### src/rtl/noc_pkg.sv
// Shared constants and state encoding for the packet round-robin arbiter.
package noc_pkg;
  localparam int NREQ_MAX   = 4;
  localparam int FLIT_CNT_W = 4;
  localparam int TIMER_W    = 8;

  typedef enum logic {
    IDLE = 1'b0,
    OWN  = 1'b1
  } arb_state_t;
endpackage

### src/rtl/rr_pick.sv
// Combinational round-robin picker: first unmasked set request scanning
// from ptr upward, wrapping at N.
module rr_pick #(
  parameter int N = 4
) (
  input  logic [N-1:0] req,
  input  logic [N-1:0] mask,
  input  logic [1:0]   ptr,
  output logic         found,
  output logic [1:0]   idx
);

  logic [2:0] pos;

  always_comb begin
    found = 1'b0;
    idx   = 2'd0;
    pos   = 3'd0;
    for (int k = 0; k < N; k++) begin
      pos = {1'b0, ptr} + 3'(k);
      if (pos >= 3'(N)) pos = pos - 3'(N);
      if (!found && req[pos[1:0]] && !mask[pos[1:0]]) begin
        found = 1'b1;
        idx   = pos[1:0];
      end
    end
  end

endmodule

### src/rtl/pkt_rr_arbiter.sv
// Packet-aware round-robin arbiter: holds a grant for PKT_LEN words, rotates
// priority on release, and force-releases an owner stalled for TIMEOUT cycles.
module pkt_rr_arbiter
  import noc_pkg::*;
#(
  parameter int NREQ    = 4,
  parameter int PKT_LEN = 4,
  parameter int TIMEOUT = 8
) (
  input  logic            clk,
  input  logic            reset,
  input  logic [NREQ-1:0] req,
  input  logic            xfer,
  output logic [NREQ-1:0] gnt,
  output logic [1:0]      gnt_id,
  output logic            busy,
  output logic [3:0]      flit_cnt,
  output logic            abort,
  output logic            xfer_err,
  output logic            state_dbg
);

  // Handshake: a word moves when xfer=1 while busy; gnt is registered and
  // only changes at a release edge, never combinationally from req.

  arb_state_t           state_q, state_d;
  logic [NREQ-1:0]      gnt_d;
  logic [1:0]           gnt_id_d;
  logic [FLIT_CNT_W-1:0] flit_d;
  logic [TIMER_W-1:0]   timer_q, timer_d;
  logic [1:0]           ptr_q, ptr_d;
  logic                 abort_d, xerr_d;
  logic                 done;

  logic                 own_req;
  logic [1:0]           next_id;
  logic [NREQ-1:0]      pick_mask;
  logic [1:0]           pick_ptr;
  logic                 pick_found;
  logic [1:0]           pick_idx;

  assign own_req   = req[gnt_id];
  assign next_id   = (gnt_id == 2'(NREQ-1)) ? 2'd0 : gnt_id + 2'd1;
  // During OWN the picker serves the release path: current owner excluded,
  // scanning from the rotated pointer.
  assign pick_mask = (state_q == OWN) ? (NREQ'(1) << gnt_id) : '0;
  assign pick_ptr  = (state_q == OWN) ? next_id : ptr_q;

  rr_pick #(.N(NREQ)) u_pick (
    .req   (req),
    .mask  (pick_mask),
    .ptr   (pick_ptr),
    .found (pick_found),
    .idx   (pick_idx)
  );

  always_comb begin
    state_d  = state_q;
    gnt_d    = gnt;
    gnt_id_d = gnt_id;
    flit_d   = flit_cnt;
    timer_d  = timer_q;
    ptr_d    = ptr_q;
    abort_d  = 1'b0;
    xerr_d   = 1'b0;
    done     = 1'b0;

    case (state_q)
      IDLE: begin
        xerr_d = xfer;
        if (pick_found) begin
          state_d  = OWN;
          gnt_d    = NREQ'(1) << pick_idx;
          gnt_id_d = pick_idx;
          flit_d   = '0;
          timer_d  = '0;
        end
      end
      OWN: begin
        if (xfer) begin
          timer_d = '0;
          if (flit_cnt == FLIT_CNT_W'(PKT_LEN-1)) done = 1'b1;
          else flit_d = flit_cnt + 4'd1;
        end else if (own_req) begin
          timer_d = '0;
        end else begin
          timer_d = timer_q + 8'd1;
          if (timer_q == TIMER_W'(TIMEOUT-1)) begin
            done    = 1'b1;
            abort_d = 1'b1;
          end
        end

        if (done) begin
          ptr_d   = next_id;
          flit_d  = '0;
          timer_d = '0;
          if (pick_found) begin
            gnt_d    = NREQ'(1) << pick_idx;
            gnt_id_d = pick_idx;
          end else begin
            state_d  = IDLE;
            gnt_d    = '0;
            gnt_id_d = 2'd0;
          end
        end
      end
      default: state_d = IDLE;
    endcase
  end

  always_ff @(posedge clk or negedge reset) begin
    if (!reset) begin
      state_q  <= IDLE;
      gnt      <= '0;
      gnt_id   <= 2'd0;
      flit_cnt <= '0;
      timer_q  <= '0;
      ptr_q    <= 2'd0;
      abort    <= 1'b0;
      xfer_err <= 1'b0;
    end else begin
      state_q  <= state_d;
      gnt      <= gnt_d;
      gnt_id   <= gnt_id_d;
      flit_cnt <= flit_d;
      timer_q  <= timer_d;
      ptr_q    <= ptr_d;
      abort    <= abort_d;
      xfer_err <= xerr_d;
    end
  end

  assign busy      = (state_q == OWN);
  assign state_dbg = state_q;

endmodule

### config.mk
export PLATFORM = ihp-sg13g2
export DESIGN_NAME = pkt_rr_arbiter
export DESIGN_NICKNAME = d
export VERILOG_FILES = /design/src/rtl/noc_pkg.sv /design/src/rtl/rr_pick.sv /design/src/rtl/pkt_rr_arbiter.sv
export SDC_FILE = /design/constraint.sdc
export NUM_CORES = 1
export LEC_CHECK = 0
export BUFFER_PORTS_ARGS = -buffer_cell sg13g2_buf_2
export CORE_MARGIN = 24
export CORE_UTILIZATION = 55
export CTS_BUF_LIST = sg13g2_buf_16
export DETAILED_ROUTE_END_ITERATION = 10
export HOLD_SLACK_MARGIN = 0.02
export PLACE_DENSITY = 0.77
export SYNTH_ARGS = -nofsm -noshare
export SYNTH_HDL_FRONTEND = slang
export SYNTH_SLANG_ARGS = --single-unit
### constraint.sdc
create_clock -name clk -period 2 [get_ports clk]
set_input_delay 0.2 -clock clk [delete_from_list [all_inputs] [get_ports clk]]
set_output_delay 0.2 -clock clk [all_outputs]
set_load 0.03 [all_outputs]
==> run metrics, run 1 <==
Util after Layout between 60% and 70%; Layout area overhead 12.9%; first-pass GRT wire length ~8000 µm; PwrDens 644 mW/mm²; DP Wirelength approximately 3900 µm; syn avg cell area 15.5 µm²; Yosys cell types 33; Final Skew roughly 0.0014 ns; Sink Count 23; vias per std cell 6.55; fin crit period 1.63 ns; detailed-router iteration count before antenna repair 4; Metal3 wire length ~2300 µm; CTS Hold Buffers Added 0; io pins 21; Root Buffer buf_16; total power 2.02 mW; Metal2 WL ~2500 µm; Hold Path Class input pin to flip-flop; Nets between 200 and 250; vias in the first global route 1322; core area roughly 0.0048 mm²; R2R setup slack 0.37 ns; critical path required time 2.02 ns; Die Wd 119 µm; Setup-failing EPs final 0; Max Root-Sink Buffers 2; DRC viols 0; CTS Buf Count 5; CTS H-Tree Depth 2; post-route ant nets 0; dpl ws roughly 0.40 ns; Lkg Pwr roughly 130 nW; Fillers ~250; CTS tree built; postcts setup bufs 0; die area about 0.014 mm²; Slew Limit Headroom between 80% and 90%; pins over their fanout limit 0; RSZ-0062 raised after global routing no; post-synthesis register bit count 23; Overall Global Routing Usage between 5 and 6%; # rows 18; Yosys warning count 1; fmax between 0.6 and 0.7 GHz; Post-Syn Nets 186; initial core utilization ~58%; n_taps 0; CTS resizes 0; setup tns final 0 ns; Top FF cell, synth dfrbpq_1; Synth Cell Area approximately 0.0028 mm²; WL final 4920 µm; MaxCap Viol Count 0; Metal4 Wirelength 107 µm; Diodes inserted 0; largest net degree at the start of global routing 9; Worst Path Arrival 1.64 ns; GRT overflow 0; 1st-iter DRT viols 125; Seq/Total Area, Yosys around two fifths; period utilisation layout between 80% and 90%; max-slew violations 0; Mapped Cells 179; WS Path Type flip-flop to flip-flop; Worst setup SP type flip-flop; ratio of cells with drive above 1 in the final layout 14.0%; Routed wire per std cell 23.8 µm; port bufs 20; PnR worst setup slack 0.374 ns; Max FO, Critical Path 8; Final Hold Viols 0; worst slew pin tran roughly 0.34 ns; initial antenna violation count 0; Clk Latency, worst-skew pair 0.13 ns; vias 1356; clk slew on worst S/H paths 0.02 ns; status complete, no violations; GPL Wtd Cong 0.481; critical path endpoint category flip-flop; Die Y ~120 µm; Peak VDD IR 6.55 mV
[worst paths after layout]
check,start,endpoint,cells past startpoint
min in group asynchronous,reset,timer_q[1],1
max reg2reg,gnt_id[0],timer_q[7],8
min,xfer,xfer_err,2
min reg2reg,gnt[3],gnt[3],2
max in group asynchronous,reset,gnt[0],2
max,gnt_id[0],timer_q[7],8
[cell usage in the layout (no fill, tap or decap)]
cell type / count
buf_1: 13
nor3_1: 7
or3_1: 3
nand4_1: 1
nor2b_1: 7
a22oi_1: 5
nor4_1: 1
a21oi_1: 17
nor2_1: 13
mux2_1: 9
nand2b_1: 4
and2_1: 7
inv_1: 11
buf_16: 5
o21ai_1: 22
nand3b_1: 1
a21o_1: 9
buf_2: 20
nor4_2: 1
and3_1: 1
dfrbpq_1: 23
xor2_1: 2
mux4_1: 2
a221oi_1: 2
or2_1: 4
or4_1: 2
nor2_2: 1
inv_8: 1
nand2_1: 9
nand3_1: 3
a21oi_2: 1
[cells in the mapped netlist (2+ instances only)]
library cell / instances / area, µm²
a21o_1: 9 / 114
a21oi_1: 17 / 154
a221oi_1: 2 / 29.0
a22oi_1: 5 / 54.2
and2_1: 7 / 63.5
buf_1: 3 / 21.8
buf_2: 5 / 45.4
dfrbpq_1: 23 / 1130
inv_1: 10 / 54.4
mux2_1: 9 / 163
mux4_1: 2 / 76.2
nand2_1: 9 / 65.3
nand2b_1: 4 / 36.3
nand3_1: 3 / 27.2
nor2_1: 13 / 94.3
nor2b_1: 7 / 63.5
nor3_1: 7 / 63.5
o21ai_1: 22 / 200
or2_1: 4 / 36.3
or3_1: 3 / 38.1
or4_1: 2 / 29.0
xor2_1: 2 / 29.0
[worst max-delay path, cell delays in order, from the launching register on]
cell and delay (ns):
dfrbpq_1 0.22, buf_1 0.19, nor2b_1 0.16, mux2_1 0.12, a22oi_1 0.16, a21oi_2 0.22
buf_1 0.22, a21o_1 0.11, a21o_1 0.10
[state kept, by name, indices dropped and copies added (netlist names)]
| register | count |
|---|---|
| abort | 1 |
| busy | 1 |
| flit_cnt | 4 |
| gnt | 4 |
| gnt_id | 2 |
| ptr_q | 2 |
| timer_q | 8 |
| xfer_err | 1 |
[per-stage QoR]
| stage | area [µm²] | instances | hold WS (ns) |
|---|---|---|---|
| 2_1_floorplan | 2780 | 179 | 0.280 |
| 6_report | 3140 | 207 | 0.261 |
| 3_3_place_gp | 2910 | 201 | 0.286 |
| 5_1_grt | 3140 | 207 | 0.262 |
| 4_1_cts | 3140 | 207 | 0.252 |
| 3_5_place_dp | 2910 | 201 | 0.288 |
[per-layer routing]
metal	share of wire, %	up-vias	track usage, %
Metal3	47	23	7.68
Metal1	-	707	-
Metal5	0	-	0
Metal4	2.2	0	0
Metal2	51	626	13.2
[kinds of logic after synthesis]
family	Yosys count	synth area share, %
flops	23	40.5
simple gates	65	21.5
buf+inv	22	8.02
compound gates	56	20.3
xor+xnor	2	1.04
mux	11	8.61
[where the power goes]
group,total [mW],internal [mW],switching [mW]
Clock,0.503,0.365,0.138
Combinational,0.653,0.294,0.360
Sequential,0.864,0.788,0.0760
[layout make-up]
cell class | instances | area [µm²] | area share (%)
Sequential cell | 23 | 1130 | 35.9
Inverter | 11 | 72.6 | 2.31
Timing Repair Buffer | 33 | 276 | 8.79
Multi-Input combinational cell | 134 | 1430 | 45.6
Clock inverter | 1 | 5.44 | 0.173
Clock buffer | 5 | 227 | 7.23
Note: power is estimated with default switching activity, not from simulation.
==> inputs of run 2 (changes only) <==
--- a/config.mk
+++ b/config.mk
@@ -7,7 +7,7 @@
 export LEC_CHECK = 0
 export BUFFER_PORTS_ARGS = -buffer_cell sg13g2_buf_2
 export CORE_MARGIN = 24
-export CORE_UTILIZATION = 55
+export CORE_UTILIZATION = 52
 export CTS_BUF_LIST = sg13g2_buf_16
 export DETAILED_ROUTE_END_ITERATION = 10
 export HOLD_SLACK_MARGIN = 0.02
==> constraint.sdc (replaced) <==
create_clock -name clk -period 1.3 [get_ports clk]
set_input_delay 0.13 -clock clk [delete_from_list [all_inputs] [get_ports clk]]
set_output_delay 0.13 -clock clk [all_outputs]
set_load 0.03 [all_outputs]
==> run 2 against run 1 <==
Net effect: the flow now finishes with violations (setup timing); via count increased by 21%; non-clock buffer count up 47; maximum frequency rose by 22%; flip-flop and latch count stayed put; register-to-register slack worse by 0.40 ns; die area rose by 3.4%; design area up 17%; global-route usage up 0.79 points; largest cell class unchanged.
==> run metrics, run 2 (synthesis results as in run 1) <==
GRT overflow 0 (unchanged); detailed-router iteration count before antenna repair 4 (unchanged); fin crit period 1.33 ns (-0.297 ns); # rows 18 (unchanged); critical path endpoint category flip-flop; largest net degree at the start of global routing 9 (unchanged); Max FO, Critical Path 6 (-2); status finished, violations left; Slew Limit Headroom 90.2% (+3.7 points); failing checks setup timing; port bufs 20 (unchanged); io pins 21 (unchanged); Max Root-Sink Buffers 2 (unchanged); Reg2Reg Depth 8 (unchanged); Root Buffer buf_16; dpl ws -0.0771 ns (-0.479 ns); Sink Count 23 (unchanged); Worst Path Arrival 1.34 ns (-0.30 ns); fmax 0.752 GHz (+22%); max FFs per register 8 (unchanged); initial core utilization 56.0% (-1.5 points); Reg-to-Reg End flit_cnt[3]; critical path required time 1.31 ns (-0.71 ns); core area 0.00496 mm² (+2.7%); area of the multi-input gates 0.00152 mm² (+5.8%); Setup crit start gnt_id[0]; Final Skew 0.00275 ns (+0.00133 ns); Reg with most FFs timer_q; Fillers 206 (-16%); first-pass GRT wire length 9540 µm (+19%); post-route ant nets 0 (unchanged); CTS tree built; max-slew violations 0 (unchanged); CTS Hold Buffers Added 0 (unchanged); n_taps 0 (unchanged); die area 0.0147 mm² (+3.4%); R2R setup slack -0.03 ns (-0.40 ns); Overall Global Routing Usage 5.84% (+0.79 points); period utilisation layout 102% (+21 points); PwrDens 942 mW/mm² (+46%); initial antenna violation count 0 (unchanged); pins over their fanout limit 0 (unchanged); WS Path Type flip-flop to flip-flop; Diodes inserted 0 (unchanged); CTS Buf Count 5 (unchanged); vias per std cell 6.43 (-1.8%); Largest regs timer_q (8), flit_cnt (4), gnt (4); Setup-failing EPs final 8 (+8); GPL Wtd Cong 0.478 (-0.52%); PnR worst setup slack -0.0290 ns (-0.403 ns); Hold Path Class input pin to asynchronous set/reset pin; most frequent cells in the layout 46 x buf_1, 29 x buf_2, 22 x o21ai_1; vias in the first global route 1581 (+20%); clk slew on worst S/H paths 0.02 ns (about the same); Die Y 121 µm (+1.7%); Peak VDD IR 9.03 mV (+38%); Nets 262 (+22%); RSZ-0062 raised after global routing yes; Clk Latency, worst-skew pair 0.14 ns (about the same); CP endpoint flit_cnt[3]; Layout area overhead 32.4%; commonest non-fill, non-tap cell in the layout buf_1; WL final 6360 µm (+29%); Die Wd 121 µm (+1.7%); DRC viols 0 (unchanged); MaxCap Viol Count 0 (unchanged); DP Wirelength 4390 µm (+14%); total power 3.47 mW (+72%); 1st-iter DRT viols 193 (+54%); worst slew pin tran 0.246 ns (-0.0927 ns); Lkg Pwr 112 nW (-11%); ratio of cells with drive above 1 in the final layout 25.4% (+11 points); Final Hold Viols 0 (unchanged); vias 1647 (+21%); register area 0.00114 mm² (+0.80%); CTS H-Tree Depth 2 (unchanged); Routed wire per std cell 24.8 µm (+4.4%); Final Hold Slack 0.229 ns (-0.0318 ns); worst reg2reg path startpoint gnt_id[0]; Worst setup SP type flip-flop
-- run 2: worst min path at each step --
stage / endpoint / slack [ns]
6_report: flit_cnt[2] / 0.23
2_1_floorplan: xfer_err / 0.22
4_1_cts: flit_cnt[1] / 0.22
3_3_place_gp: gnt[1] / 0.28
5_1_grt: flit_cnt[2] / 0.23
3_5_place_dp: gnt[3] / 0.29
-- run 2: stage by stage --
| stage | area, µm² | instances | setup TNS, ns | util [%] |
|---|---|---|---|---|
| floorplan | 2810 | 179 | -0.0389 | - |
| global placement | 3130 | 226 | -0.0514 | 63.1 |
| detailed placement | 3130 | 226 | -0.130 | 63.1 |
| CTS | 3440 | 240 | 0 | 69.3 |
| global route | 3680 | 256 | -1.33 | 74.2 |
| finish | 3680 | 256 | -0.0879 | 74.2 |
-- run 2: what timing repair did --
action                                  4_1_cts  5_1_grt
cloned                                        0        0
endpoints found under the setup margin        9       17
setup buffers                                 6       18
pin swaps                                     2       25
gates resized for setup                       7       25
-- run 2: area by class of cell --
| class | instances | share of cell area, % |
|---|---|---|
| Clock inverter | 3 | 0.444 |
| Inverter | 11 | 1.97 |
| Clock buffer | 5 | 6.16 |
| Sequential cell | 23 | 30.9 |
| Multi-Input combinational cell | 134 | 41.2 |
| Timing Repair Buffer | 80 | 19.4 |
-- run 2: critical path, stage by stage, from the launching register on --
cell	delay, ns
dfrbpq_2	0.19
buf_8	0.08
nor2b_2	0.09
mux2_1	0.13
a22oi_1	0.17
a21oi_2	0.19
buf_2	0.13
or3_1	0.15
a21oi_2	0.07
-- run 2: report_power, final --
part / switching, mW / total, mW / internal [mW]
clock: 0.224 / 0.791 / 0.567
sequential: 0.150 / 1.37 / 1.22
combinational: 0.661 / 1.30 / 0.643
total: 1.03 / 3.47 / 2.43
-- run 2: routing by layer --
layer,track usage [%],part of all wire [%],up-vias,wire length [µm]
Metal1,-,-,803,-
Metal2,14.7,50,755,3160
Metal3,9.16,43,86,2700
Metal4,0.162,7.6,3,483
Metal5,0,0.20,-,13
==> inputs of run 3 (changes only) <==
--- a/config.mk
+++ b/config.mk
@@ -7,11 +7,10 @@
 export LEC_CHECK = 0
 export BUFFER_PORTS_ARGS = -buffer_cell sg13g2_buf_2
 export CORE_MARGIN = 24
-export CORE_UTILIZATION = 52
+export CORE_UTILIZATION = 35
 export CTS_BUF_LIST = sg13g2_buf_16
 export DETAILED_ROUTE_END_ITERATION = 10
 export HOLD_SLACK_MARGIN = 0.02
-export PLACE_DENSITY = 0.77
 export SYNTH_ARGS = -nofsm -noshare
 export SYNTH_HDL_FRONTEND = slang
 export SYNTH_SLANG_ARGS = --single-unit
==> run 3 against run 2 <==
Net effect: the flow now finishes without violations; die area rose by 28%; flip-flop and latch count unchanged; count of clock-buffer cells in the layout is the same; sequential share of layout area rose by 0.97 points; via count shrank 7.7%.
==> run metrics, run 3 (synthesis results as in run 1) <==
status complete, no violations; detailed-router iteration count before antenna repair 4 (unchanged); most frequent cells in the layout 37 x buf_1, 30 x buf_2, 22 x o21ai_1; Worst Path Arrival 1.29 ns (-0.05 ns); Layout area overhead 28.3%; Die Wd 137 µm (+13%); CP endpoint gnt_id[1]; vias per std cell 6.13 (-4.7%); kind of cell adding the most delay to the critical path buffers and inverters; 1st-iter DRT viols 105 (-46%); io pins 21 (unchanged); Overall Global Routing Usage 3.76% (-2.1 points); Sink Count 23 (unchanged); DP Wirelength 4110 µm (-6.4%); Die Y 137 µm (+13%); port bufs 20 (unchanged); core area 0.00738 mm² (+49%); clk slew on worst S/H paths 0.02 ns (about the same); Hold Path Class input pin to asynchronous set/reset pin; DRC viols 0 (unchanged); Final Skew 0.00101 ns (-0.00174 ns); CP peak stage delay 0.26 ns (+0.07 ns); Slew Limit Headroom 89.7% (-0.50 points); WP depth 8 (unchanged); Reg2Reg Depth 8 (unchanged); Final Hold Slack 0.186 ns (-0.0436 ns); initial core utilization 37.7% (-18 points); max-slew violations 0 (unchanged); fmax 0.782 GHz (+3.9%); WS Path Type flip-flop to flip-flop; Largest regs timer_q (8), flit_cnt (4), gnt (4); Bufs and invs on worst path 3 (+1); ratio of cells with drive above 1 in the final layout 22.6% (-2.8 points); Lkg Pwr 262 nW (+130%); Peak VDD IR 7.17 mV (-21%); Setup-failing EPs final 0 (-8); critical path endpoint category flip-flop; Clk Latency, worst-skew pair 0.13 ns (about the same); CTS tree built; CP max stage cell mux4_1; Setup crit start gnt_id[0]; Fillers 438 (+110%); pins over their fanout limit 0 (unchanged); Reg-to-Reg End gnt_id[1]; MaxCap Viol Count 0 (unchanged); post-route ant nets 0 (unchanged); PnR worst setup slack 0.0208 ns (+0.0498 ns); WL final 5400 µm (-15%); Metal4 Wirelength 133 µm (-72%); total power 3.27 mW (-5.8%); R2R setup slack 0.02 ns (+0.05 ns); Max Root-Sink Buffers 2 (unchanged); worst reg2reg path startpoint gnt_id[0]; Final Hold Viols 0 (unchanged); n_taps 0 (unchanged); Max FO, Critical Path 6 (unchanged); worst slew pin tran 0.259 ns (+0.0125 ns); CTS Buf Count 5 (unchanged); initial antenna violation count 0 (unchanged); dpl ws -0.0309 ns (+0.0462 ns); Routed wire per std cell 21.8 µm (-12%); first-pass GRT wire length 8380 µm (-12%); die area 0.0188 mm² (+28%); period utilisation layout 98.4% (-3.8 points); Root Buffer buf_16; critical path required time 1.31 ns (about the same); max FFs per register 8 (unchanged); CTS H-Tree Depth 2 (unchanged); commonest non-fill, non-tap cell in the layout buf_1; Diodes inserted 0 (unchanged); Metal2 WL 2870 µm (-9.0%); vias 1520 (-7.7%); RSZ-0062 raised after global routing yes; fin crit period 1.28 ns (-0.0498 ns); Metal3 wire length 2390 µm (-12%); GRT overflow 0 (unchanged); cell mode on critical path buf_2; # rows 22 (+4); worst path cell trace mux4_1 > nor4_2 > nand3b_1 > buf_2 > buf_2 > a22oi_1 > buf_1 > o21ai_1; GPL Wtd Cong 0.458 (-4.1%); Worst setup SP type flip-flop; vias in the first global route 1455 (-8.0%); largest net degree at the start of global routing 9 (unchanged); Reg with most FFs timer_q; PwrDens 916 mW/mm² (-2.8%); Nets 254 (-3.1%)
[run 3: cell types whose count changed in the layout (fill, tap and decap cells not counted)]
| cell | previous run | this run |
|---|---|---|
| buf_2 | 29 | 30 |
| buf_1 | 46 | 37 |
| nor3_2 | 3 | 1 |
| a21oi_2 | 8 | 2 |
| nor2_1 | 10 | 11 |
| nor2b_2 | 3 | 1 |
| nor4_1 | 1 | 0 |
| buf_4 | 0 | 1 |
| nor4_2 | 1 | 2 |
| buf_8 | 5 | 4 |
| nor2b_1 | 4 | 6 |
| a21oi_1 | 10 | 16 |
| nor2_2 | 4 | 3 |
| nor3_1 | 4 | 6 |
[run 3: worst min path at each step]
stage / startpoint / to / slack [ns] / cells after the start
floorplan: xfer / xfer_err / 0.22 / 1
global placement: gnt[3] / gnt[3] / 0.29 / 2
detailed placement: gnt[1] / gnt[1] / 0.28 / 2
CTS: reset / flit_cnt[0] / 0.19 / 1
global route: reset / flit_cnt[0] / 0.19 / 1
finish: reset / flit_cnt[0] / 0.19 / 1
[run 3: timing repair]
action                                  in CTS  in global routing
hold buffers                                 0                  0
pin swaps                                    0                 10
resized for setup                            0                 18
setup buffers                                3                 11
endpoints found under the setup margin       2                 15
[run 3: stage by stage]
stage | instance area, µm² | setup TNS, ns | utilization, % | instances
after floorplan | 2810 | -0.0389 | - | 179
after global placement | 3120 | 0 | 42.3 | 226
after detailed placement | 3120 | -0.0381 | 42.3 | 226
after CTS | 3420 | 0 | 46.3 | 237
after global routing | 3570 | -0.321 | 48.3 | 248
final | 3570 | 0 | 48.3 | 248
[run 3: worst register-to-register path, stage delays in order, from the launching register on]
cell	delay (ns)
dfrbpq_2	0.22
mux4_1	0.26
nor4_2	0.11
nand3b_1	0.14
buf_2	0.11
buf_2	0.07
a22oi_1	0.10
buf_1	0.10
o21ai_1	0.03
[run 3: where the power goes]
part / internal [mW] / switching [mW]
Clock: 0.566 / 0.216
Sequential: 1.22 / 0.136
Combinational: 0.554 / 0.570
Total: 2.34 / 0.923
[run 3: layer usage]
layer / vias to the layer above / track usage, % / share of wire [%]
Metal1: 784 / - / -
Metal2: 703 / 9.32 / 53
Metal4: 0 / 0 / 2.5
Metal3: 33 / 6.08 / 44
Metal5: - / 0 / 0
[run 3: area by class of cell]
type,count,area [µm²],share of cell area (%)
multi-input cells,134,1470,41.1
flip-flops and latches,23,1140,31.8
repair buffers,72,650,18.2
clock buffers,5,227,6.35
inverters,11,72.6,2.03
clock inverters,3,16.3,0.458
